==> src/rtl/icache_fill_controller.sv <==
// I$ line fill controller: takes one miss, bursts the line in from memory,
// writes data RAM beats, then the tag of a round-robin victim way.
module icache_fill_controller #(
  parameter int ICACHE_NUM_WAYS = 4,
  parameter int ICACHE_NUM_SETS = 64,
  parameter int LINE_WORDS      = 8,
  localparam int SB = $clog2(ICACHE_NUM_SETS),
  localparam int OB = $clog2(LINE_WORDS) + 2,
  localparam int TB = 32 - SB - OB,
  localparam int CB = OB - 2,
  localparam int LB = 32 - OB,
  localparam int WB = (ICACHE_NUM_WAYS > 1) ? $clog2(ICACHE_NUM_WAYS) : 1
) (
  input  logic                       clk,
  input  logic                       rst,
  input  logic                       miss_valid,
  input  logic [31:0]                miss_addr,
  input  logic                       invalidate,
  output logic                       mem_req_valid,
  input  logic                       mem_req_ready,
  output logic [31:0]                mem_req_addr,
  input  logic                       mem_rsp_valid,
  input  logic [31:0]                mem_rsp_data,
  output logic                       data_wr_en,
  output logic [WB-1:0]              data_wr_way,
  output logic [SB+OB-3:0]           data_wr_addr,
  output logic [31:0]                data_wr_data,
  output logic [ICACHE_NUM_WAYS-1:0] update_tag_en,
  output logic [SB-1:0]              update_tag_set,
  output logic [TB-1:0]              update_tag,
  output logic                       resume_fetch,
  output logic                       fsm_idle
);

  typedef enum logic [2:0] {
    S_IDLE,
    S_REQ,
    S_FILL,
    S_TAG,
    S_DONE
  } state_t;

  state_t         r_state;
  state_t         w_next;
  logic [LB-1:0]  r_line;
  logic [WB-1:0]  r_victim;
  logic [WB-1:0]  r_fill_way;
  logic [CB-1:0]  r_beat;
  logic           r_stale;

  logic           w_start;
  logic           w_req_fire;
  logic           w_beat;
  logic           w_last_beat;
  logic           w_unused;

  // Byte offset of the missing PC is irrelevant: whole line is fetched.
  assign w_unused    = ^miss_addr[OB-1:0];

  assign w_start     = (r_state == S_IDLE) && miss_valid;
  assign w_req_fire  = (r_state == S_REQ) && mem_req_ready;
  assign w_beat      = (r_state == S_FILL) && mem_rsp_valid;
  assign w_last_beat = (r_beat == CB'(LINE_WORDS - 1));

  always_ff @(posedge clk) begin
    if (rst) begin
      r_state <= S_IDLE;
    end else begin
      r_state <= w_next;
    end
  end

  always_comb begin
    w_next = r_state;
    unique case (r_state)
      S_IDLE: if (miss_valid) w_next = S_REQ;
      S_REQ:  if (mem_req_ready) w_next = S_FILL;
      S_FILL: if (mem_rsp_valid && w_last_beat) w_next = S_TAG;
      S_TAG:  w_next = S_DONE;
      S_DONE: w_next = S_IDLE;
      default: w_next = S_IDLE;
    endcase
  end

  always_ff @(posedge clk) begin
    if (rst) begin
      r_line     <= '0;
      r_fill_way <= '0;
    end else if (w_start) begin
      r_line     <= miss_addr[31:OB];
      r_fill_way <= r_victim;
    end
  end

  always_ff @(posedge clk) begin
    if (rst) begin
      r_beat <= '0;
    end else if (w_req_fire) begin
      r_beat <= '0;
    end else if (w_beat) begin
      r_beat <= r_beat + CB'(1);
    end
  end

  // Stale marks a fill whose tag must not become valid after an invalidate.
  always_ff @(posedge clk) begin
    if (rst) begin
      r_stale <= 1'b0;
    end else if (r_state == S_IDLE) begin
      r_stale <= 1'b0;
    end else if (invalidate) begin
      r_stale <= 1'b1;
    end
  end

  always_ff @(posedge clk) begin
    if (rst) begin
      r_victim <= '0;
    end else if (r_state == S_DONE) begin
      if (r_victim == WB'(ICACHE_NUM_WAYS - 1)) begin
        r_victim <= '0;
      end else begin
        r_victim <= r_victim + WB'(1);
      end
    end
  end

  always_comb begin
    mem_req_valid  = (r_state == S_REQ);
    mem_req_addr   = {r_line, {OB{1'b0}}};
    data_wr_en     = w_beat;
    data_wr_way    = r_fill_way;
    data_wr_addr   = {r_line[SB-1:0], r_beat};
    data_wr_data   = mem_rsp_data;
    update_tag_en  = '0;
    update_tag_set = r_line[SB-1:0];
    update_tag     = r_line[LB-1:SB];
    resume_fetch   = (r_state == S_DONE);
    fsm_idle       = (r_state == S_IDLE);
    if ((r_state == S_TAG) && !r_stale && !invalidate) begin
      update_tag_en = ICACHE_NUM_WAYS'(1) << r_fill_way;
    end
  end

endmodule
==> config.mk <==
export PLATFORM = asap7
export DESIGN_NAME = icache_fill_controller
export DESIGN_NICKNAME = d
export VERILOG_FILES = /design/src/rtl/icache_fill_controller.sv
export SDC_FILE = /design/constraint.sdc
export NUM_CORES = 1
export LEC_CHECK = 0
export BUFFER_PORTS_ARGS = -buffer_cell BUFx2_ASAP7_75t_R
export CORE_ASPECT_RATIO = 2
export CORE_UTILIZATION = 45
export CORNER = BC
export CTS_CLUSTER_SIZE = 25
export DETAILED_ROUTE_END_ITERATION = 10
export PLACE_DENSITY = 0.95
export SETUP_SLACK_MARGIN = 10.0
export SYNTH_ARGS = -nofsm -noshare
export SYNTH_HDL_FRONTEND = slang
export SYNTH_SLANG_ARGS = --single-unit
==> constraint.sdc <==
# times in ps, capacitances in fF
create_clock -name clk -period 355 [get_ports clk]
set_input_delay 0 -clock clk [delete_from_list [all_inputs] [get_ports clk]]
set_output_delay 0 -clock clk [all_outputs]
set_load 2 [all_outputs]
Word-level counts from Yosys, hierarchy flattened:

Index checks and enable logic that the tools add are counted.
W data, S select, Z words.

* bits in registers: 38
* logic and storage cells: 36
* bits in latches: 0
* bits in read-only memories: 0
* memories: 0
* bits in writable memories: 0

* equal/unequal tests: 9
* order comparisons: 0
* multiply operators: 0
* $add $sub $neg: 2
* reductions and logical operators: 12
* bitwise operators: 0
* mux-type cells: 6
* divide/modulo/power cells: 0
* shift-type cells: 1

Operator list (number)
* $pmux W3 S4: 1
* $mux W3: 3
* $eq A3 B2 Y1 const B: 2
* $eq A3 B3 Y1 const B: 2
* $logic_and A1 B1 Y1: 6
* $mux W4: 1
* $ne A2 B1 Y1 const B: 2
* $reduce_or A2 Y1: 2
* $shl A1 B2 Y4 const A: 1
* $add A3 B1 Y3 const B: 1
* $eq A3 B1 Y1 const B: 1
* $logic_not A3 Y1: 1
* $reduce_and A3 Y1: 1
* $add A2 B1 Y2 const B: 1
* $eq A2 B2 Y1 const B: 1
* $logic_not A1 Y1: 2
* $mux W2: 1
* $ne A2 B2 Y1 const B: 1

Longest topological paths before layout:

Gate-level depths: netlist of the first run.

* depth in word-level cells: 4
* gate-level depth with buffers: 6

Least setup slack after synthesis of the first run:

Ideal clock, no wire load.

* path kind: register -> register
* start: reg r_state[2]
* end: reg r_beat[0]
* data required time: 340.0 ps
* arrival: 132.7 ps
* path buffers: 2
* library setup time: 15.0 ps
* setup slack: 207.2 ps
* cell stages (with the launch flop): 6
* cells stage by stage: DFFHQNx1 > BUFx3 > AND4x1 > BUFx3 > XNOR2x2 > AND2x2

* elaborated cells on any way between the ends: 5

RTL lines
* start, declared: RTL line 43 `state_t r_state;`
* start signal, assigned: RTL line 69 `r_state <= w_next;`
* $eq A3 B2 Y1: RTL line 62 `assign w_beat = (r_state == S_FILL) && mem_rsp_valid;`
* $logic_and A1 B1 Y1: RTL line 62
* named net data_wr_en: RTL line 24 `output logic data_wr_en,`
* end signal, assigned: RTL line 101 `r_beat <= r_beat + CB'(1);`
* end, declared: RTL line 48 `logic [CB-1:0] r_beat;`

The timed path passes the listed nets, and every way through them passes these cells.
A chain may end at the register's enable or synchronous reset.

Worst setup path after layout of the first run:

* start: reg r_state[2]
* end: reg r_line[15]

* longest elaborated chain between the ends: 2

RTL lines
* $logic_not A3 Y1: RTL line 60 `assign w_start = (r_state == S_IDLE) && miss_valid;`
* $logic_and A1 B1 Y1: RTL line 60
* end signal, assigned: RTL line 90 `r_line <= miss_addr[31:OB];`
* end, declared: RTL line 45 `logic [LB-1:0] r_line;`

No other way between the ends.

==> results.sh, run 1 <==
export IMPL_final_cells=439
export IMPL_setup_ws_ps=145
export IMPL_synth_area_leader_cell="DFFHQNx1"
export IMPL_hpwl_microns=450
export IMPL_layout_commonest_cell="BUFx2"
export IMPL_synth_seq_cells=38
export IMPL_clockBufferDepth=2
export IMPL_synthSimpleGateAreaFrac_pct=9.08
export IMPL_start_util_pct=46.0
export IMPL_cts_htree_levels=2
export IMPL_final_nets=424
export IMPL_final_cell_mix="BUFx2 (169), INVx1 (38), DFFHQNx1 (38), AO21x1 (30), OA211x2 (30)"
export IMPL_grt_max_degree=34
export IMPL_portBuffers=105
export IMPL_m3_length_microns=294
export IMPL_p_per_area_nw_per_um2=11700
export IMPL_min_path_type="in -> out"
export IMPL_ctsResizeCount=0
export IMPL_tightest_slew_ps=134
export IMPL_wl_per_cell_microns=1.56
export IMPL_min_period_ps=210
export IMPL_dpl_cell_count=368
export IMPL_diodes=0
export IMPL_seq_area_sq_um=11.1
export IMPL_postSynthAreaPerCell_sq_um=0.113
export IMPL_ir_drop_uv=6030
export IMPL_crit_path_start_kind="flop"
export IMPL_clkSinkCount=38
export IMPL_status="complete, no violations"
export IMPL_n_fill_cell=305
export IMPL_synth_fa_ha_area_share_pct=0
export IMPL_required_ps=388
export IMPL_ios=180
export IMPL_drt_iter0_markers=75
export IMPL_skew_ps=2.13
export IMPL_path_max_fanout=32
export IMPL_yosysUniqueCellTypes=25
export IMPL_dr_pass1_iters=6
export IMPL_maxSlewHeadroom_pct=58.1
export IMPL_synth_comb_area_leader="buffers and inverters"
export IMPL_cts_root_buf="BUFx4"
export IMPL_drt_m2_wl_microns=231
export IMPL_endpoint_kind="flop"
export IMPL_leakage_nw=21.8
export IMPL_dr_max_layer_used="M6"
export IMPL_hold_violations=0
export IMPL_overflow=0
export IMPL_antenna_left=0
export IMPL_vias=2436
export IMPL_synth_xor_area_share_pct=1.63
export IMPL_multi_input_area_sq_um=10.0
export IMPL_rows=42
export IMPL_cts_tree="built"
export IMPL_path_clk_slew_ps=17
export IMPL_area_growth_syn_to_layout_pct=30.9
export IMPL_design_core_area_sq_um=64.3
export IMPL_grtUsageTotal_pct=7.88
export IMPL_layout_drive_gt1_share_pct=61.4
export IMPL_wl_m4_microns=118
export IMPL_rsz0062_at_grt="no"
export IMPL_setup_tns_ps=0
export IMPL_cts_made_buffers=5
export IMPL_gp_congestion=0.539
export IMPL_grt_pass1_wl_microns=1070
export IMPL_drv_cap=0
export IMPL_ys_warnings_count=1
export IMPL_slew_viol_final=0
export IMPL_period_share_pct=59.2
export IMPL_clock_latency_ps=41
export IMPL_drc=0
export IMPL_worstPathArrival_ps=244
export IMPL_routed_wirelength_microns=683
export IMPL_synth_area_leaders="DFFHQNx1 (37%), BUFx2 (19%), OA211x2 (12%)"
export IMPL_chipHeight_microns=13.5
export IMPL_die_area_sq_um=104
export IMPL_synth_compound_area_share_pct=23.2
export IMPL_syn_cell_area_sq_um=29.6
export IMPL_crit_type="reg -> reg"
export IMPL_fmax_mhz=4760
export IMPL_dp_slack_ps=148
export IMPL_die_w_microns=7.73
export IMPL_synth_cells=261
export IMPL_viasPerCell=5.55
export IMPL_grt_pass1_vias=2397
export IMPL_synth_top_area_share_pct=37.5
export IMPL_setup_violations=0
export IMPL_yosysSeqAreaShare_pct=37.5
-- flip-flops by register name (all words and copies together), names as in the netlist --
name	flops
data_wr_way	2
r_beat	3
r_line	27
r_stale	1
r_state	3
r_victim	2
-- power by group --
| part | internal [mW] | switching (mW) | total (mW) | leakage (nW) |
|---|---|---|---|---|
| logic | 0.0749 | 0.0701 | 0.145 | 14.9 |
| clock network | 0.0630 | 0.0539 | 0.117 | 0.739 |
| registers | 0.182 | 0.00724 | 0.189 | 6.15 |
| total | 0.320 | 0.131 | 0.451 | 21.8 |
-- through the flow --
step	util [%]	hold slack, ps	total power, mW	instance area [sq um]
after CTS	60.1	0.0412	0.450	38.6
after floorplan	-	-4.19	0.312	29.7
final	60.2	0.0413	0.451	38.7
after detailed placement	51.6	0.0412	0.323	33.2
after global routing	60.2	0.0467	0.463	38.7
after global placement	51.6	0.0412	0.321	33.2
-- final cells by class --
class	count	share of cell area [%]
clock buffer	8	2.41
tap	84	6.33
multi-input combinational	97	25.9
sequential	38	28.6
tie	5	0.565
timing repair buffer	168	31.7
inverter	39	4.48
-- cell families after synthesis --
group	after synthesis
compound gates	66
xor+xnor	3
buf+inv	125
flops	38
other cells	1
simple gates	28
-- timing repair --
action,4_1_cts,5_1_grt
hold endpoints to repair,33,1
setup buffers,0,0
hold buffers,62,1
-- worst max-delay path, cell delays in order, from the launching register on --
cell and delay, ps:
DFFHQNx1 62, AND3x4 49, NAND2x2 46, OA211x2 32
-- cells in the mapped netlist --
| cell type | number |
|---|---|
| BUFx2 | 77 |
| DFFHQNx1 | 38 |
| INVx1 | 38 |
| AO21x1 | 30 |
| OA211x2 | 30 |
| AND3x1 | 10 |
| AND2x2 | 5 |
| BUFx3 | 4 |
| BUFx6f | 4 |
| NOR2x1 | 3 |
| OR3x1 | 3 |
| AND4x1 | 2 |
| AOI21x1 | 2 |
| NAND2x1 | 2 |
| OAI21x1 | 2 |
| XNOR2x2 | 2 |
| AND3x4 | 1 |
| AND5x1 | 1 |
| AOI211x1 | 1 |
| BUFx4f | 1 |
| INVx3 | 1 |
| NAND2x2 | 1 |
| OA21x2 | 1 |
| TIELOx1 | 1 |
| XOR2x2 | 1 |
-- final timing paths --
path | cells past startpoint | endpoint | start | slack [ps]
worst min-delay path | 0 | data_wr_data[21] | mem_rsp_data[21] | 0.04
worst max-delay path | 3 | r_line[15] | r_state[2] | 145
worst min register to register | 2 | r_victim[0] | r_victim[0] | 48
worst max register to register | 3 | r_line[15] | r_state[2] | 145
-- routing by layer --
layer | up-vias | GRT usage [%]
M7 | - | 0
M6 | 0 | 1.93
M5 | 38 | 1.80
M4 | 52 | 5.48
M3 | 191 | 14.5
M2 | 1200 | 16.0
M1 | 955 | -
(Power assumes the default switching activity.)
==> run 2: changes to the inputs <==
Settings changed: ABC_AREA set to 1, CORE_UTILIZATION 45 to 42, PLACE_DENSITY 0.95 to 0.91.
Clock period 355 ps to 195 ps, I/O delays scaled along.
==> results.sh, run 2 <==
export IMPL_period_share_pct=93.0
export IMPL_synth_top_area_share_pct=36.7
export IMPL_hpwl_microns=435
export IMPL_clockBufferDepth=2
export IMPL_endpoint_kind="flop"
export IMPL_drt_iter0_markers=28
export IMPL_synth_area_leader_cell="DFFHQNx1"
export IMPL_dpl_cell_count=384
export IMPL_die_area_sq_um=112
export IMPL_min_path_type="in -> reg"
export IMPL_synth_seq_cells=38
export IMPL_hold_violations=1
export IMPL_seq_area_sq_um=11.1
export IMPL_slew_viol_final=0
export IMPL_critical_path_max_stage_delay_ps=52
export IMPL_final_cell_mix="BUFx2 (195), INVx1 (42), DFFHQNx1 (36), AOI21x1 (32), OA21x2 (29)"
export IMPL_clkSinkCount=38
export IMPL_cts_made_buffers=5
export IMPL_synth_ff_type="DFFHQNx1"
export IMPL_ys_warnings_count=1
export IMPL_fmax_mhz=5510
export IMPL_ir_drop_uv=7450
export IMPL_drv_cap=0
export IMPL_dr_pass1_iters=2
export IMPL_start_util_pct=42.8
export IMPL_largest_reg_flops=27
export IMPL_rr_endpoint="r_line[3]"
export IMPL_synth_most_common_cell="BUFx2"
export IMPL_diodes=0
export IMPL_gp_congestion=0.536
export IMPL_layout_commonest_cell="BUFx2"
export IMPL_grtUsageTotal_pct=8.05
export IMPL_design_core_area_sq_um=70.6
export IMPL_setup_ws_ps=13.6
export IMPL_tightest_slew_ps=63.3
export IMPL_grt_pass1_vias=2470
export IMPL_area_growth_syn_to_layout_pct=43.2
export IMPL_p_per_area_nw_per_um2=35900
export IMPL_skew_ps=1.90
export IMPL_wl_per_cell_microns=1.51
export IMPL_required_ps=230
export IMPL_vias=2539
export IMPL_setup_violations=0
export IMPL_antenna_left=0
export IMPL_cts_tree="built"
export IMPL_final_cells=486
export IMPL_reg_top3="r_line (27), r_beat (3), r_state (3)"
export IMPL_synth_area_leaders="DFFHQNx1 (37%), BUFx2 (18%), AOI21x1 (12%)"
export IMPL_layout_drive_gt1_share_pct=63.8
export IMPL_path_max_fanout=40
export IMPL_crit_type="reg -> reg"
export IMPL_r2r_cells=6
export IMPL_min_period_ps=181
export IMPL_overflow=0
export IMPL_cp_endpoint="r_line[3]"
export IMPL_yosysSeqAreaShare_pct=36.7
export IMPL_worstPathArrival_ps=217
export IMPL_rsz0062_at_grt="no"
export IMPL_n_fill_cell=323
export IMPL_clock_latency_ps=42
export IMPL_r2r_start="r_state[2]"
export IMPL_postSynthAreaPerCell_sq_um=0.114
export IMPL_final_nets=467
export IMPL_maxSlewHeadroom_pct=80.2
export IMPL_multi_input_area_sq_um=11.2
export IMPL_ys_async_sr_fraction_pct=0
export IMPL_status="complete, but fails checks"
export IMPL_portBuffers=105
export IMPL_crit_top_cell="NAND2x2"
export IMPL_routed_wirelength_microns=732
export IMPL_regMostFlops="r_line"
export IMPL_rows=44
export IMPL_whs_ps=-1.05
export IMPL_chipHeight_microns=14.0
export IMPL_cts_htree_levels=2
export IMPL_leakage_nw=24.8
export IMPL_timing_critical_path_from="r_state[2]"
export IMPL_crit_path_start_kind="flop"
export IMPL_failed_checks="negative hold slack"
export IMPL_syn_cell_area_sq_um=30.2
export IMPL_drc=0
export IMPL_cts_root_buf="BUFx4"
export IMPL_path_clk_slew_ps=18
export IMPL_cp_slowest_cell="DFFHQNx2"
export IMPL_crit_path_cell_trace="NAND2x2, NOR2x2, NAND2x2, BUFx6f, OA21x2, BUFx2"
export IMPL_grt_max_degree=41
export IMPL_netlist_top_cells_count="BUFx2 (75), INVx1 (42), DFFHQNx1 (38)"
export IMPL_synth_cells=264
export IMPL_grt_pass1_wl_microns=1150
export IMPL_r2r_slack_ps=14
export IMPL_setup_tns_ps=0
export IMPL_dp_slack_ps=26.7
export IMPL_ios=180
export IMPL_yosysUniqueCellTypes=22
export IMPL_viasPerCell=5.22
export IMPL_die_w_microns=8.00
[run 2: logic make-up after synthesis]
family | count (synthesis) | synth area share [%]
other cells | 1 | 0.145
compound gates | 65 | 23.6
flops | 38 | 36.7
simple gates | 34 | 11.6
buf+inv | 123 | 26.4
xor+xnor | 3 | 1.59
[run 2: layout make-up]
type                    count  area share [%]
inverters                  43            4.38
well taps                  88            5.93
tie cells                   5           0.505
clock buffers               8            3.00
flip-flops and latches     38            25.7
multi-input cells         102            26.0
repair buffers            202            34.5
[run 2: stage by stage]
step | power [mW] | util [%] | cell area, sq um
2_1_floorplan | 1.06 | - | 30.4
3_3_place_gp | 1.15 | 49.5 | 34.9
3_5_place_dp | 1.15 | 49.5 | 34.9
4_1_cts | 1.52 | 60.8 | 42.9
5_1_grt | 1.60 | 61.3 | 43.3
6_report | 1.55 | 61.3 | 43.3
[run 2: critical path, delay by kind of cell, from the launching register on]
kind | cells | cell delay (ps)
AND/OR/NAND/NOR | 3 | 47
buffers and inverters | 2 | 36
AO/OA/AOI/OAI | 1 | 25
flip-flops | 1 | 52
[run 2: where the power goes]
group	switching, mW	internal (mW)	total, mW	leakage, nW
combinational	0.397	0.371	0.768	17.4
sequential	0.0667	0.435	0.502	6.24
clock	0.106	0.176	0.282	1.15
total	0.569	0.982	1.55	24.8
[run 2: worst min path at each step]
| stage | startpoint | cells after the start | slack, ps | endpoint |
|---|---|---|---|---|
| after floorplan | miss_addr[5] | 1 | 6 | r_line[0] |
| final | rst | 3 | -1 | r_beat[1] |
| after detailed placement | mem_rsp_data[11] | 0 | 0.04 | data_wr_data[11] |
| after global placement | mem_rsp_data[11] | 0 | 0.04 | data_wr_data[11] |
| after CTS | mem_rsp_data[11] | 0 | 0.04 | data_wr_data[11] |
| after global routing | mem_rsp_data[14] | 0 | 0.04 | data_wr_data[14] |
[run 2: routing by layer]
layer  track usage, %  part of all wire, %  wire [microns]  up-vias
M1                  -                    -               -     1008
M2               16.4                   35             257     1280
M3               16.5                   48             355      163
M4               3.76                   12              90       64
M5               2.18                  3.6              26       24
M6              0.641                 0.27               2        0
M7                  0                    0               0        -
[run 2: timing repair]
action | 4_1_cts | 5_1_grt
hold endpoints to repair | 33 | 0
cloned | 0 | 0
resized for setup | 3 | 2
setup endpoints to repair | 4 | 10
setup buffers | 1 | 3
hold buffers | 90 | 0
